`src/rtl/uart_pkg.sv`:
```
// -----------------------------------------------------------------------------
// uart_pkg
// Shared definitions for the buffered UART transmitter:
//   - parity-mode encodings as presented on the parity_mode input
//   - transmitter FSM state type
//   - small helpers for parity selection and parity bit generation
// No ports (package).
// -----------------------------------------------------------------------------
package uart_pkg;

   localparam logic [1:0] PAR_NONE = 2'd0;
   localparam logic [1:0] PAR_EVEN = 2'd1;
   localparam logic [1:0] PAR_ODD  = 2'd2;

   typedef enum logic [2:0] {
      ST_IDLE   = 3'd0,
      ST_START  = 3'd1,
      ST_DATA   = 3'd2,
      ST_PARITY = 3'd3,
      ST_STOP   = 3'd4
   } uart_state_t;

   // Mode 3 is an alias for "no parity", so only the two explicit codes enable it.
   function automatic logic parity_enabled(input logic [1:0] mode);
      return (mode == PAR_EVEN) || (mode == PAR_ODD);
   endfunction

   // acc is the XOR of all data bits; odd parity transmits its complement.
   function automatic logic parity_bit(input logic acc, input logic [1:0] mode);
      return (mode == PAR_ODD) ? ~acc : acc;
   endfunction

endpackage

```
`src/rtl/uart_sync_fifo.sv`:
```
// -----------------------------------------------------------------------------
// uart_sync_fifo
// Single-clock FIFO with registered status flags and a registered head word.
// Ports:
//   clk, rst      clock, asynchronous active-high reset (flushes the FIFO)
//   i_wr_en       write request, ignored while full (no write-through)
//   i_wr_data     word to write
//   i_rd_en       pop request, ignored while empty
//   o_rd_data     registered copy of the current head entry
//   o_full        registered full flag
//   o_empty       registered empty flag
//   o_level       registered occupancy, 0..DEPTH
// -----------------------------------------------------------------------------
module uart_sync_fifo
#(
   parameter int WIDTH = 8,
   parameter int DEPTH = 16
)
(
   input  logic                           clk,
   input  logic                           rst,
   input  logic                           i_wr_en,
   input  logic [WIDTH-1:0]               i_wr_data,
   input  logic                           i_rd_en,
   output logic [WIDTH-1:0]               o_rd_data,
   output logic                           o_full,
   output logic                           o_empty,
   output logic [$clog2(DEPTH+1)-1:0]     o_level
);

   localparam int AW = $clog2(DEPTH);
   localparam int LW = $clog2(DEPTH+1);
   localparam logic [AW-1:0] PTR_ONE  = AW'(1'b1);
   localparam logic [LW-1:0] LVL_ONE  = LW'(1'b1);
   localparam logic [LW-1:0] LVL_FULL = LW'(DEPTH);

   logic [WIDTH-1:0] r_mem [DEPTH];
   logic [AW-1:0]    r_wr_ptr;
   logic [AW-1:0]    r_rd_ptr;
   logic [LW-1:0]    r_level;
   logic             r_full;
   logic             r_empty;
   logic [WIDTH-1:0] r_head;

   logic             w_wr;
   logic             w_rd;
   logic [AW-1:0]    w_rd_ptr_nxt;
   logic [LW-1:0]    w_level_nxt;

   // Qualified write/pop strobes and the next pointer/level values.
   always_comb begin
      w_wr         = i_wr_en && !r_full;
      w_rd         = i_rd_en && !r_empty;
      w_rd_ptr_nxt = r_rd_ptr;
      if (w_rd) begin
         w_rd_ptr_nxt = r_rd_ptr + PTR_ONE;
      end else begin
         w_rd_ptr_nxt = r_rd_ptr;
      end
      case ({w_wr, w_rd})
         2'b10:   w_level_nxt = r_level + LVL_ONE;
         2'b01:   w_level_nxt = r_level - LVL_ONE;
         default: w_level_nxt = r_level;
      endcase
   end

   // Storage array; pointers alone define validity, so no reset is needed here.
   always_ff @(posedge clk) begin
      if (w_wr) begin
         r_mem[r_wr_ptr] <= i_wr_data;
      end
   end

   // Pointers, occupancy, flags and the head register.
   always_ff @(posedge clk or posedge rst) begin
      if (rst) begin
         r_wr_ptr <= {AW{1'b0}};
         r_rd_ptr <= {AW{1'b0}};
         r_level  <= {LW{1'b0}};
         r_full   <= 1'b0;
         r_empty  <= 1'b1;
         r_head   <= {WIDTH{1'b0}};
      end else begin
         if (w_wr) begin
            r_wr_ptr <= r_wr_ptr + PTR_ONE;
         end
         r_rd_ptr <= w_rd_ptr_nxt;
         r_level  <= w_level_nxt;
         r_full   <= (w_level_nxt == LVL_FULL);
         r_empty  <= (w_level_nxt == {LW{1'b0}});
         // When the word being written becomes the new head, bypass the array.
         if (w_wr && (w_rd_ptr_nxt == r_wr_ptr)) begin
            r_head <= i_wr_data;
         end else begin
            r_head <= r_mem[w_rd_ptr_nxt];
         end
      end
   end

   assign o_rd_data = r_head;
   assign o_full    = r_full;
   assign o_empty   = r_empty;
   assign o_level   = r_level;

endmodule

```
`src/rtl/uart_tx_stream.sv`:
```
// -----------------------------------------------------------------------------
// uart_tx_stream
// Buffered UART transmitter. Words arrive on a valid/ready stream, are queued
// in uart_sync_fifo and sent LSB first as start, data, optional parity and one
// or two stop bits. Frame settings are captured when a word is popped, and
// frames follow each other with no idle gap while data and enable are present.
// Ports:
//   clk, rst      clock, asynchronous active-high reset
//   enable        allows new frames to start (a running frame always finishes)
//   baud_div      clock cycles per bit, 0 behaves as 1
//   parity_mode   0/3 none, 1 even, 2 odd
//   two_stop      1 selects two stop bits
//   s_tdata       input word
//   s_tvalid      input word valid
//   s_tready      input ready (FIFO not full)
//   uart_tx       registered serial line, idles high
//   busy          high while a frame is in progress
//   tx_done       one-cycle pulse on the last cycle of each frame
//   fifo_level    FIFO occupancy
// -----------------------------------------------------------------------------
module uart_tx_stream
   import uart_pkg::*;
#(
   parameter int DATA_BITS  = 8,
   parameter int FIFO_DEPTH = 16,
   parameter int DIV_WIDTH  = 16
)
(
   input  logic                               clk,
   input  logic                               rst,
   input  logic                               enable,
   input  logic [DIV_WIDTH-1:0]               baud_div,
   input  logic [1:0]                         parity_mode,
   input  logic                               two_stop,
   input  logic [DATA_BITS-1:0]               s_tdata,
   input  logic                               s_tvalid,
   output logic                               s_tready,
   output logic                               uart_tx,
   output logic                               busy,
   output logic                               tx_done,
   output logic [$clog2(FIFO_DEPTH+1)-1:0]    fifo_level
);

   localparam int IW = $clog2(DATA_BITS);
   localparam logic [IW-1:0]        LAST_IDX = IW'(DATA_BITS-1);
   localparam logic [IW-1:0]        IDX_ONE  = IW'(1'b1);
   localparam logic [DIV_WIDTH-1:0] DIV_ONE  = DIV_WIDTH'(1'b1);
   localparam logic [DIV_WIDTH-1:0] DIV_ZERO = {DIV_WIDTH{1'b0}};

   uart_state_t            r_state;
   logic [DIV_WIDTH-1:0]   r_cnt;
   logic [DIV_WIDTH-1:0]   r_div;
   logic [DATA_BITS-1:0]   r_shift;
   logic [IW-1:0]          r_idx;
   logic [1:0]             r_pmode;
   logic                   r_two_stop;
   logic                   r_stop2;
   logic                   r_par;
   logic                   r_tx;
   logic                   r_busy;
   logic                   r_done;

   logic                   w_full;
   logic                   w_empty;
   logic [DATA_BITS-1:0]   w_head;
   logic                   w_push;
   logic                   w_pop;
   logic                   w_bit_end;
   logic                   w_final_stop;
   logic [DIV_WIDTH-1:0]   w_div_eff;

   // Push/pop strobes and bit-period decode; a pop happens from IDLE or on the
   // last cycle of the final stop bit, which is what makes frames back-to-back.
   always_comb begin
      w_push       = s_tvalid && !w_full;
      w_bit_end    = (r_cnt == DIV_ZERO);
      w_final_stop = !r_two_stop || r_stop2;
      if (baud_div == DIV_ZERO) begin
         w_div_eff = DIV_ONE;
      end else begin
         w_div_eff = baud_div;
      end
      w_pop = 1'b0;
      case (r_state)
         ST_IDLE: w_pop = enable && !w_empty;
         ST_STOP: begin
            if (w_bit_end && w_final_stop) begin
               w_pop = enable && !w_empty;
            end else begin
               w_pop = 1'b0;
            end
         end
         default: w_pop = 1'b0;
      endcase
   end

   uart_sync_fifo #(
      .WIDTH (DATA_BITS),
      .DEPTH (FIFO_DEPTH)
   ) u_fifo (
      .clk       (clk),
      .rst       (rst),
      .i_wr_en   (w_push),
      .i_wr_data (s_tdata),
      .i_rd_en   (w_pop),
      .o_rd_data (w_head),
      .o_full    (w_full),
      .o_empty   (w_empty),
      .o_level   (fifo_level)
   );

   // Transmit FSM with bit counter, shift register and parity accumulator.
   // tx_done is set one cycle ahead so that it lands on the final stop cycle.
   always_ff @(posedge clk or posedge rst) begin
      if (rst) begin
         r_state    <= ST_IDLE;
         r_cnt      <= DIV_ZERO;
         r_div      <= DIV_ONE;
         r_shift    <= {DATA_BITS{1'b0}};
         r_idx      <= {IW{1'b0}};
         r_pmode    <= PAR_NONE;
         r_two_stop <= 1'b0;
         r_stop2    <= 1'b0;
         r_par      <= 1'b0;
         r_tx       <= 1'b1;
         r_busy     <= 1'b0;
         r_done     <= 1'b0;
      end else begin
         r_done <= 1'b0;
         case (r_state)
            ST_IDLE: begin
               r_tx   <= 1'b1;
               r_busy <= 1'b0;
            end
            ST_START: begin
               if (w_bit_end) begin
                  r_state <= ST_DATA;
                  r_tx    <= r_shift[0];
                  r_cnt   <= r_div - DIV_ONE;
                  r_idx   <= {IW{1'b0}};
                  r_par   <= 1'b0;
               end else begin
                  r_cnt <= r_cnt - DIV_ONE;
               end
            end
            ST_DATA: begin
               if (w_bit_end) begin
                  r_cnt <= r_div - DIV_ONE;
                  r_par <= r_par ^ r_shift[0];
                  if (r_idx == LAST_IDX) begin
                     if (parity_enabled(r_pmode)) begin
                        r_state <= ST_PARITY;
                        r_tx    <= parity_bit(r_par ^ r_shift[0], r_pmode);
                     end else begin
                        r_state <= ST_STOP;
                        r_tx    <= 1'b1;
                        r_stop2 <= 1'b0;
                        r_done  <= (r_div == DIV_ONE) && !r_two_stop;
                     end
                  end else begin
                     r_idx   <= r_idx + IDX_ONE;
                     r_shift <= r_shift >> 1;
                     r_tx    <= r_shift[1];
                  end
               end else begin
                  r_cnt <= r_cnt - DIV_ONE;
               end
            end
            ST_PARITY: begin
               if (w_bit_end) begin
                  r_state <= ST_STOP;
                  r_tx    <= 1'b1;
                  r_stop2 <= 1'b0;
                  r_cnt   <= r_div - DIV_ONE;
                  r_done  <= (r_div == DIV_ONE) && !r_two_stop;
               end else begin
                  r_cnt <= r_cnt - DIV_ONE;
               end
            end
            ST_STOP: begin
               if (w_bit_end) begin
                  if (!w_final_stop) begin
                     r_stop2 <= 1'b1;
                     r_cnt   <= r_div - DIV_ONE;
                     r_done  <= (r_div == DIV_ONE);
                  end else begin
                     r_state <= ST_IDLE;
                     r_busy  <= 1'b0;
                     r_tx    <= 1'b1;
                  end
               end else begin
                  r_cnt  <= r_cnt - DIV_ONE;
                  r_done <= (r_cnt == DIV_ONE) && w_final_stop;
               end
            end
            default: begin
               r_state <= ST_IDLE;
               r_busy  <= 1'b0;
               r_tx    <= 1'b1;
            end
         endcase
         // A pop overrides the per-state decision: load the word, capture the
         // frame settings and begin the start bit on the next cycle.
         if (w_pop) begin
            r_state    <= ST_START;
            r_tx       <= 1'b0;
            r_busy     <= 1'b1;
            r_shift    <= w_head;
            r_div      <= w_div_eff;
            r_cnt      <= w_div_eff - DIV_ONE;
            r_pmode    <= parity_mode;
            r_two_stop <= two_stop;
            r_stop2    <= 1'b0;
         end
      end
   end

   assign s_tready = ~w_full;
   assign uart_tx  = r_tx;
   assign busy     = r_busy;
   assign tx_done  = r_done;

endmodule
```
`config.mk`:
```
export PLATFORM = asap7
export DESIGN_NAME = uart_tx_stream
export DESIGN_NICKNAME = d
export VERILOG_FILES = /design/src/rtl/uart_pkg.sv /design/src/rtl/uart_sync_fifo.sv /design/src/rtl/uart_tx_stream.sv
export SDC_FILE = /design/constraint.sdc
export NUM_CORES = 1
export LEC_CHECK = 0
export BUFFER_PORTS_ARGS = -buffer_cell BUFx3_ASAP7_75t_R
export CAP_MARGIN = 25
export CORE_ASPECT_RATIO = 1.75
export CORE_MARGIN = 1
export CORE_UTILIZATION = 30
export CORNER = TC
export CTS_CLUSTER_SIZE = 25
export DETAILED_ROUTE_END_ITERATION = 10
export SLEW_MARGIN = 0
export SYNTH_ARGS = -nofsm -noshare
export SYNTH_HDL_FRONTEND = slang
export SYNTH_SLANG_ARGS = --single-unit
```
`constraint.sdc`:
```
# times in ps, capacitances in fF
create_clock -name clk -period 1430 [get_ports clk]
set_input_delay 143 -clock clk [delete_from_list [all_inputs] [get_ports clk]]
set_output_delay 143 -clock clk [all_outputs]
set_load 1 [all_outputs]
```
==> results of run 1 <==
## layout make-up
cell class              instances  area share, %
clock buffers                  18           2.74
well taps                     228           3.77
repair buffers                 44           2.21
clock inverters                 3          0.140
multi-input cells             803           49.5
flip-flops and latches        205           37.7
tie cells                      77           1.91
inverters                      80           2.01
## worst max-delay path, cell delays in order (launching register included)
cell and delay (ps):
DFFASRHQNx1 77, AND4x1 77, AND4x1 83, AO21x2 35, BUFx3 63, AND2x2 40
FAx1 28, AND3x1 25, AO21x1 23, XNOR2x2 30, AND4x1 31, AND2x2 22
## cells in the final DEF, fill, tap and decap left out, drive strengths merged, types with 36 or more instances in the layout
cell type and count:
NAND2 109, NOR2 65, AND2 39, TIEHI 77
OA21 132, AO21 103, DFFASRHQN 77, DFFHQN 128
OA22 41, BUF 62, INV 83, AND3 36
## report_power, final
part / total [mW] / internal (mW) / switching (mW)
Clock: 0.132 / 0.0721 / 0.0602
Sequential: 0.153 / 0.153 / 0
Combinational: 0.00953 / 0.00271 / 0.00670
Total: 0.295 / 0.228 / 0.0669
## flip-flops by register name, summed over array words and instances, names as in the netlist
signal / count
u_fifo.o_rd_data: 8
u_fifo.o_full: 1
r_state: 3
r_shift: 8
u_fifo.o_empty: 1
r_idx: 3
r_cnt: 16
u_fifo.o_level: 5
r_stop2: 1
r_two_stop: 1
r_pmode: 2
u_fifo.r_rd_ptr: 4
u_fifo.r_wr_ptr: 4
u_fifo.r_mem: 128
busy: 1
r_par: 1
r_div: 16
uart_tx: 1
tx_done: 1
## through the flow
| step | worst slack [ps] | cells | area [um2] | utilization (%) | power (mW) |
|---|---|---|---|---|---|
| after floorplan | 866 | 1250 | 167 | - | 0.163 |
| after global placement | 876 | 1437 | 171 | 31.6 | 0.167 |
| after detailed placement | 870 | 1437 | 171 | 31.6 | 0.167 |
| after CTS | 863 | 1458 | 176 | 32.6 | 0.296 |
| after global routing | 842 | 1458 | 176 | 32.6 | 0.302 |
| final | 853 | 1458 | 176 | 32.6 | 0.295 |
## cell usage after synthesis (all sizes together), types with 33 or more instances
master and instances:
AND2 39, AND3 36, AND4 35, AO21 103, BUF 85, DFFASRHQN 77
DFFHQN 128, INV 80, NAND2 109, NOR2 65, OA21 132, OA22 41
XNOR2 33
## layer usage
metal	track usage [%]	wire [um]	up-vias	part of all wire (%)
M1	-	-	4173	-
M2	13.8	1310	6442	35
M3	17.1	2200	451	58
M4	0.805	206	33	5.4
M5	1.28	70	0	1.8
M6	0	0	0	0
M7	0	0	-	0
## cells by family (layout without fill, tap and decap cells)
kind of cell / after synthesis / in the layout / synth area share, %
compound gates: 412 / 412 / 29.6
xor+xnor: 45 / 45 / 4.42
fa+ha+maj: 1 / 1 / 0.125
buf+inv: 165 / 145 / 6.03
other cells: 1 / 77 / 0.0267
simple gates: 345 / 345 / 19.2
flops: 205 / 205 / 40.6
## path summary, 6_finish.rpt
kind / start / endpoint / slack (ps) / depth (start not counted)
worst min register to register: u_fifo.o_rd_data[7] / r_shift[7] / 48 / 1
min in group asynchronous: rst / u_fifo.r_wr_ptr[1] / 88 / 2
worst max-delay path: r_cnt[1] / u_fifo.o_full / 853 / 11
max in group asynchronous: rst / u_fifo.o_empty / 1161 / 3
worst min-delay path: u_fifo.o_rd_data[7] / r_shift[7] / 48 / 1
worst max register to register: r_cnt[1] / u_fifo.o_full / 853 / 11
==> metrics.txt, run 1 <==
outcome=completed; peak supply drop=0.000795 V; Mapped Area=164 um2; Arr. time, crit path=635 ps; First-pass DRT Iterations=4; cell count after synthesis=1174; FFs w/ async S/R, synth=37.6%; IO buf count=39; Leakage=172 nW; Root Buffer=BUFx8; Max-cap violations=0; Period minus WS final=577 ps; Fin. Hold Viols=0; H-Tree Depth=1; average cell area after synthesis=0.140 um2; Setup TNS Final=0 ps; Final Cycle Share=40.3%; Rows=114; worst skew pair latency=80 ps; DRC Markers=0; DP HPWL=2.66 mm; crit path kind=flip-flop to flip-flop; CTS tree=built; RSZ-0062 raised after global routing=false; CP Launch Type=flip-flop; Routed Antenna Nets=0; post-DR vias/cell=7.61; drt initial violations=270; Multi-input gate area=87.4 um2; WHS=48.3 ps; area occupied by registers=66.5 um2; Layout Nets=1256; final slew viol count=0; core area=542 um2; PwrDens=1670 mW/mm2; largest fanout on the critical path=48; GPL Wtd Cong=0.556; flops & latches, synth=205; final setup fails=0; Die Ht=32.9 um; skew final=6.69 ps; initial core utilization=30.2%; Post-Route WL=3.79 mm; Clock Path Buffers=3; vias in the first global route=9971; worst slew pin tran=279 ps; CTS Buf Count=13; Synth cell types=44; cts hold-fix bufs=0; Fmax=1730 MHz; Crit. End Element=flip-flop; Hold Crit Class=flip-flop to flip-flop; area leader, netlist=DFFHQNx1; predominant post-synthesis flop cell=DFFHQNx1; Worst slew margin=12.8%; largest net degree at the start of global routing=74; Ant. Diodes=0; fill count=2491; setup bufs post-CTS=0; All-Layer GR Usage=6.95%; DR WL/cell=2.60 um; Via Count=11.1k; Die Width=19.7 um; first-pass GRT wire length=5.69 mm; share of the synthesized area in the top cell type=22.8%; Total Die Area=647 um2; GR Overflow Total=0; IO Pins=40; share of layout cells above drive strength 1=32.4%; worst endpoint required time=1489 ps; Reg clk slew, reported paths=16 ps; synth top area cells=DFFHQNx1, DFFASRHQNx1, OA21x2; post-cts resize count=0; Yosys warnings=1; sequential share of the synthesized area=40.6%; Layout area overhead=7.71%; CTS sink cnt=205
No activity file was read; power rests on OpenSTA's default activity.
==> inputs of run 2 (changes only) <==
==> constraint.sdc (replaced) <==
# times in ps, capacitances in fF
create_clock -name clk -period 470 [get_ports clk]
set_input_delay 47 -clock clk [delete_from_list [all_inputs] [get_ports clk]]
set_output_delay 47 -clock clk [all_outputs]
set_load 1 [all_outputs]
==> run 2 against run 1 <==
Effect of this change: critical path depth down 2; sequential power rose to 3.0 times the previous value; clock skew up 1.6 ps; sequential share of layout area down 0.68 points; non-clock buffer count grew 39; worst setup slack lost 840 ps; maximum frequency grew 27%; final cell count grew 2.7%; hold slack worse by 42 ps; sequential cell count stayed put; core utilization rose by 0.60 points; wire length up 3.5%.
==> metrics.txt, run 2 (synthesis results as in run 1) <==
Die Ht=32.9 um; Layout area overhead=9.68%; DP HPWL=2.88 mm; worst slew pin tran=174 ps; largest fanout on the critical path=71; post-route cell area=180 um2; Comb pwr share=3.6%; setup bufs post-CTS=0; outcome=completed; final setup fails=0; crit path kind=flip-flop to flip-flop; H-Tree Depth=1; internal reg-to-reg setup slack=18 ps; CTS Buf Count=13; Rows=114; Reg-to-Reg End=u_fifo.o_full; Fin. Hold Viols=0; DR WL/cell=2.62 um; Routed Antenna Nets=0; commonest non-fill, non-tap cell in the layout=OA21x2; skew final=8.25 ps; first-pass GRT wire length=5.84 mm; worst reg-to-reg path cell count=9; Root Buffer=BUFx8; CP Launch Type=flip-flop; All-Layer GR Usage=7.19%; share of layout cells above drive strength 1=34.4%; GPL Wtd Cong=0.578; Ant. Diodes=0; Worst slew margin=45.7%; RSZ-0062 raised after global routing=false; drt initial violations=243; First-pass DRT Iterations=4; Top reg by flops=u_fifo.r_mem; core area=542 um2; Setup TNS Final=0 ps; Die Width=19.7 um; Layout Nets=1295; largest net degree at the start of global routing=72; Clock power frac=44.0%; Fmax=2210 MHz; CTS tree=built; worst skew pair latency=81 ps; IO Pins=40; Max-cap violations=0; GR Overflow Total=0; internal power=678 uW; hold endpoint=r_pmode[1]; final slew viol count=0; Crit. End Element=flip-flop; Post-Route WL=3.92 mm; IO buf count=39; P_sw=209 uW; most frequent cells in the layout=OA21x2, DFFHQNx1, NAND2x1; vias in the first global route=10.4k; HP Start=parity_mode[1]; Period minus WS final=452 ps; Clock Path Buffers=3; DRC Markers=0; post-DR vias/cell=7.46; hold path cells=3; Hold Crit Class=primary input to flip-flop; Arr. time, crit path=512 ps; Reg-to-Reg Start=r_cnt[0]; CTS sink cnt=205; peak supply drop=0.00238 V; Placement Cell Area=173 um2; Final Cycle Share=96.3%; Via Count=11.2k; Total Die Area=647 um2; sw frac=23.6%; Reg clk slew, reported paths=16 ps; initial core utilization=30.2%; PwrDens=4940 mW/mm2; biggest regs=u_fifo.r_mem: 128 flops, r_cnt: 16 flops, r_div: 16 flops; Seq pwr share=52.3%; max reg flops=128; Leakage=178 nW; worst endpoint required time=530 ps
-- run 2: cell types whose count changed in the layout (fill, tap and decap cells not counted), sizes merged --
| cell | previous run | this run |
|---|---|---|
| BUF | 62 | 100 |
| INV | 83 | 84 |
-- run 2: how the worst max path moves through the flow --
stage	start	end	cells past startpoint	slack (ps)
global placement	r_cnt[0]	u_fifo.o_empty	11	32
global route	r_cnt[0]	u_fifo.o_full	9	5
CTS	r_cnt[0]	u_fifo.o_full	11	24
floorplan	r_cnt[4]	u_fifo.o_empty	15	-6
detailed placement	r_cnt[0]	u_fifo.o_empty	11	29
finish	r_cnt[0]	u_fifo.o_full	9	18
-- run 2: what timing repair did --
action	CTS	global route
endpoints found under the setup margin	0	1
hold endpoints to repair	35	0
hold buffers	19	0
gates resized for setup	0	2
-- run 2: worst max-delay path: stages, from the launching register on --
cell and delay, ps:
DFFASRHQNx1 75, AND4x1 44, AND4x1 37, BUFx3 31
AOI21x1 27, BUFx10 45, AO32x1 56, XNOR2x2 31
AND4x1 35, AND2x2 22
-- run 2: layer usage --
metal  wire [um]  vias up  track usage, %  share of wire (%)
M1             -     4251               -                  -
M2          1290     6421            13.6                 33
M3          2320      454            18.2                 59
M4           204       49           0.756                5.2
M5           103        0            1.58                2.6
M6             0        0               0                  0
M7             0        -               0                  0
-- run 2: power by group through the flow --
stage / Sequential (mW) / Clock [mW] / Combinational, mW
after global routing: 0.463 / 0.408 / 0.0343
after CTS: 0.465 / 0.394 / 0.0325
final: 0.464 / 0.391 / 0.0323
after global placement: 0.479 / 0 / 0.0297
after floorplan: 0.479 / 0 / 0.0162
after detailed placement: 0.479 / 0 / 0.0296
-- run 2: final cells by class --
cell class | instances | area [um2]
multi-input cells | 803 | 87.4
repair buffers | 83 | 7.33
fillers | 2456 | 362
flip-flops and latches | 205 | 66.5
tie cells | 77 | 3.37
inverters | 80 | 3.54
clock buffers | 17 | 4.46
clock inverters | 4 | 0.365
well taps | 228 | 6.65
-- run 2: per-stage QoR --
stage / cells / setup WS (ps) / util (%) / hold WS (ps) / power [mW]
after floorplan: 1250 / -6.18 / - / 51.0 / 0.496
after detailed placement: 1457 / 29.3 / 32.0 / 51.8 / 0.508
final: 1497 / 17.5 / 33.2 / 6.23 / 0.887
after CTS: 1497 / 24.4 / 33.1 / 2.50 / 0.892
after global routing: 1497 / 5.12 / 33.2 / 3.41 / 0.906
after global placement: 1457 / 31.8 / 32.0 / 51.3 / 0.508
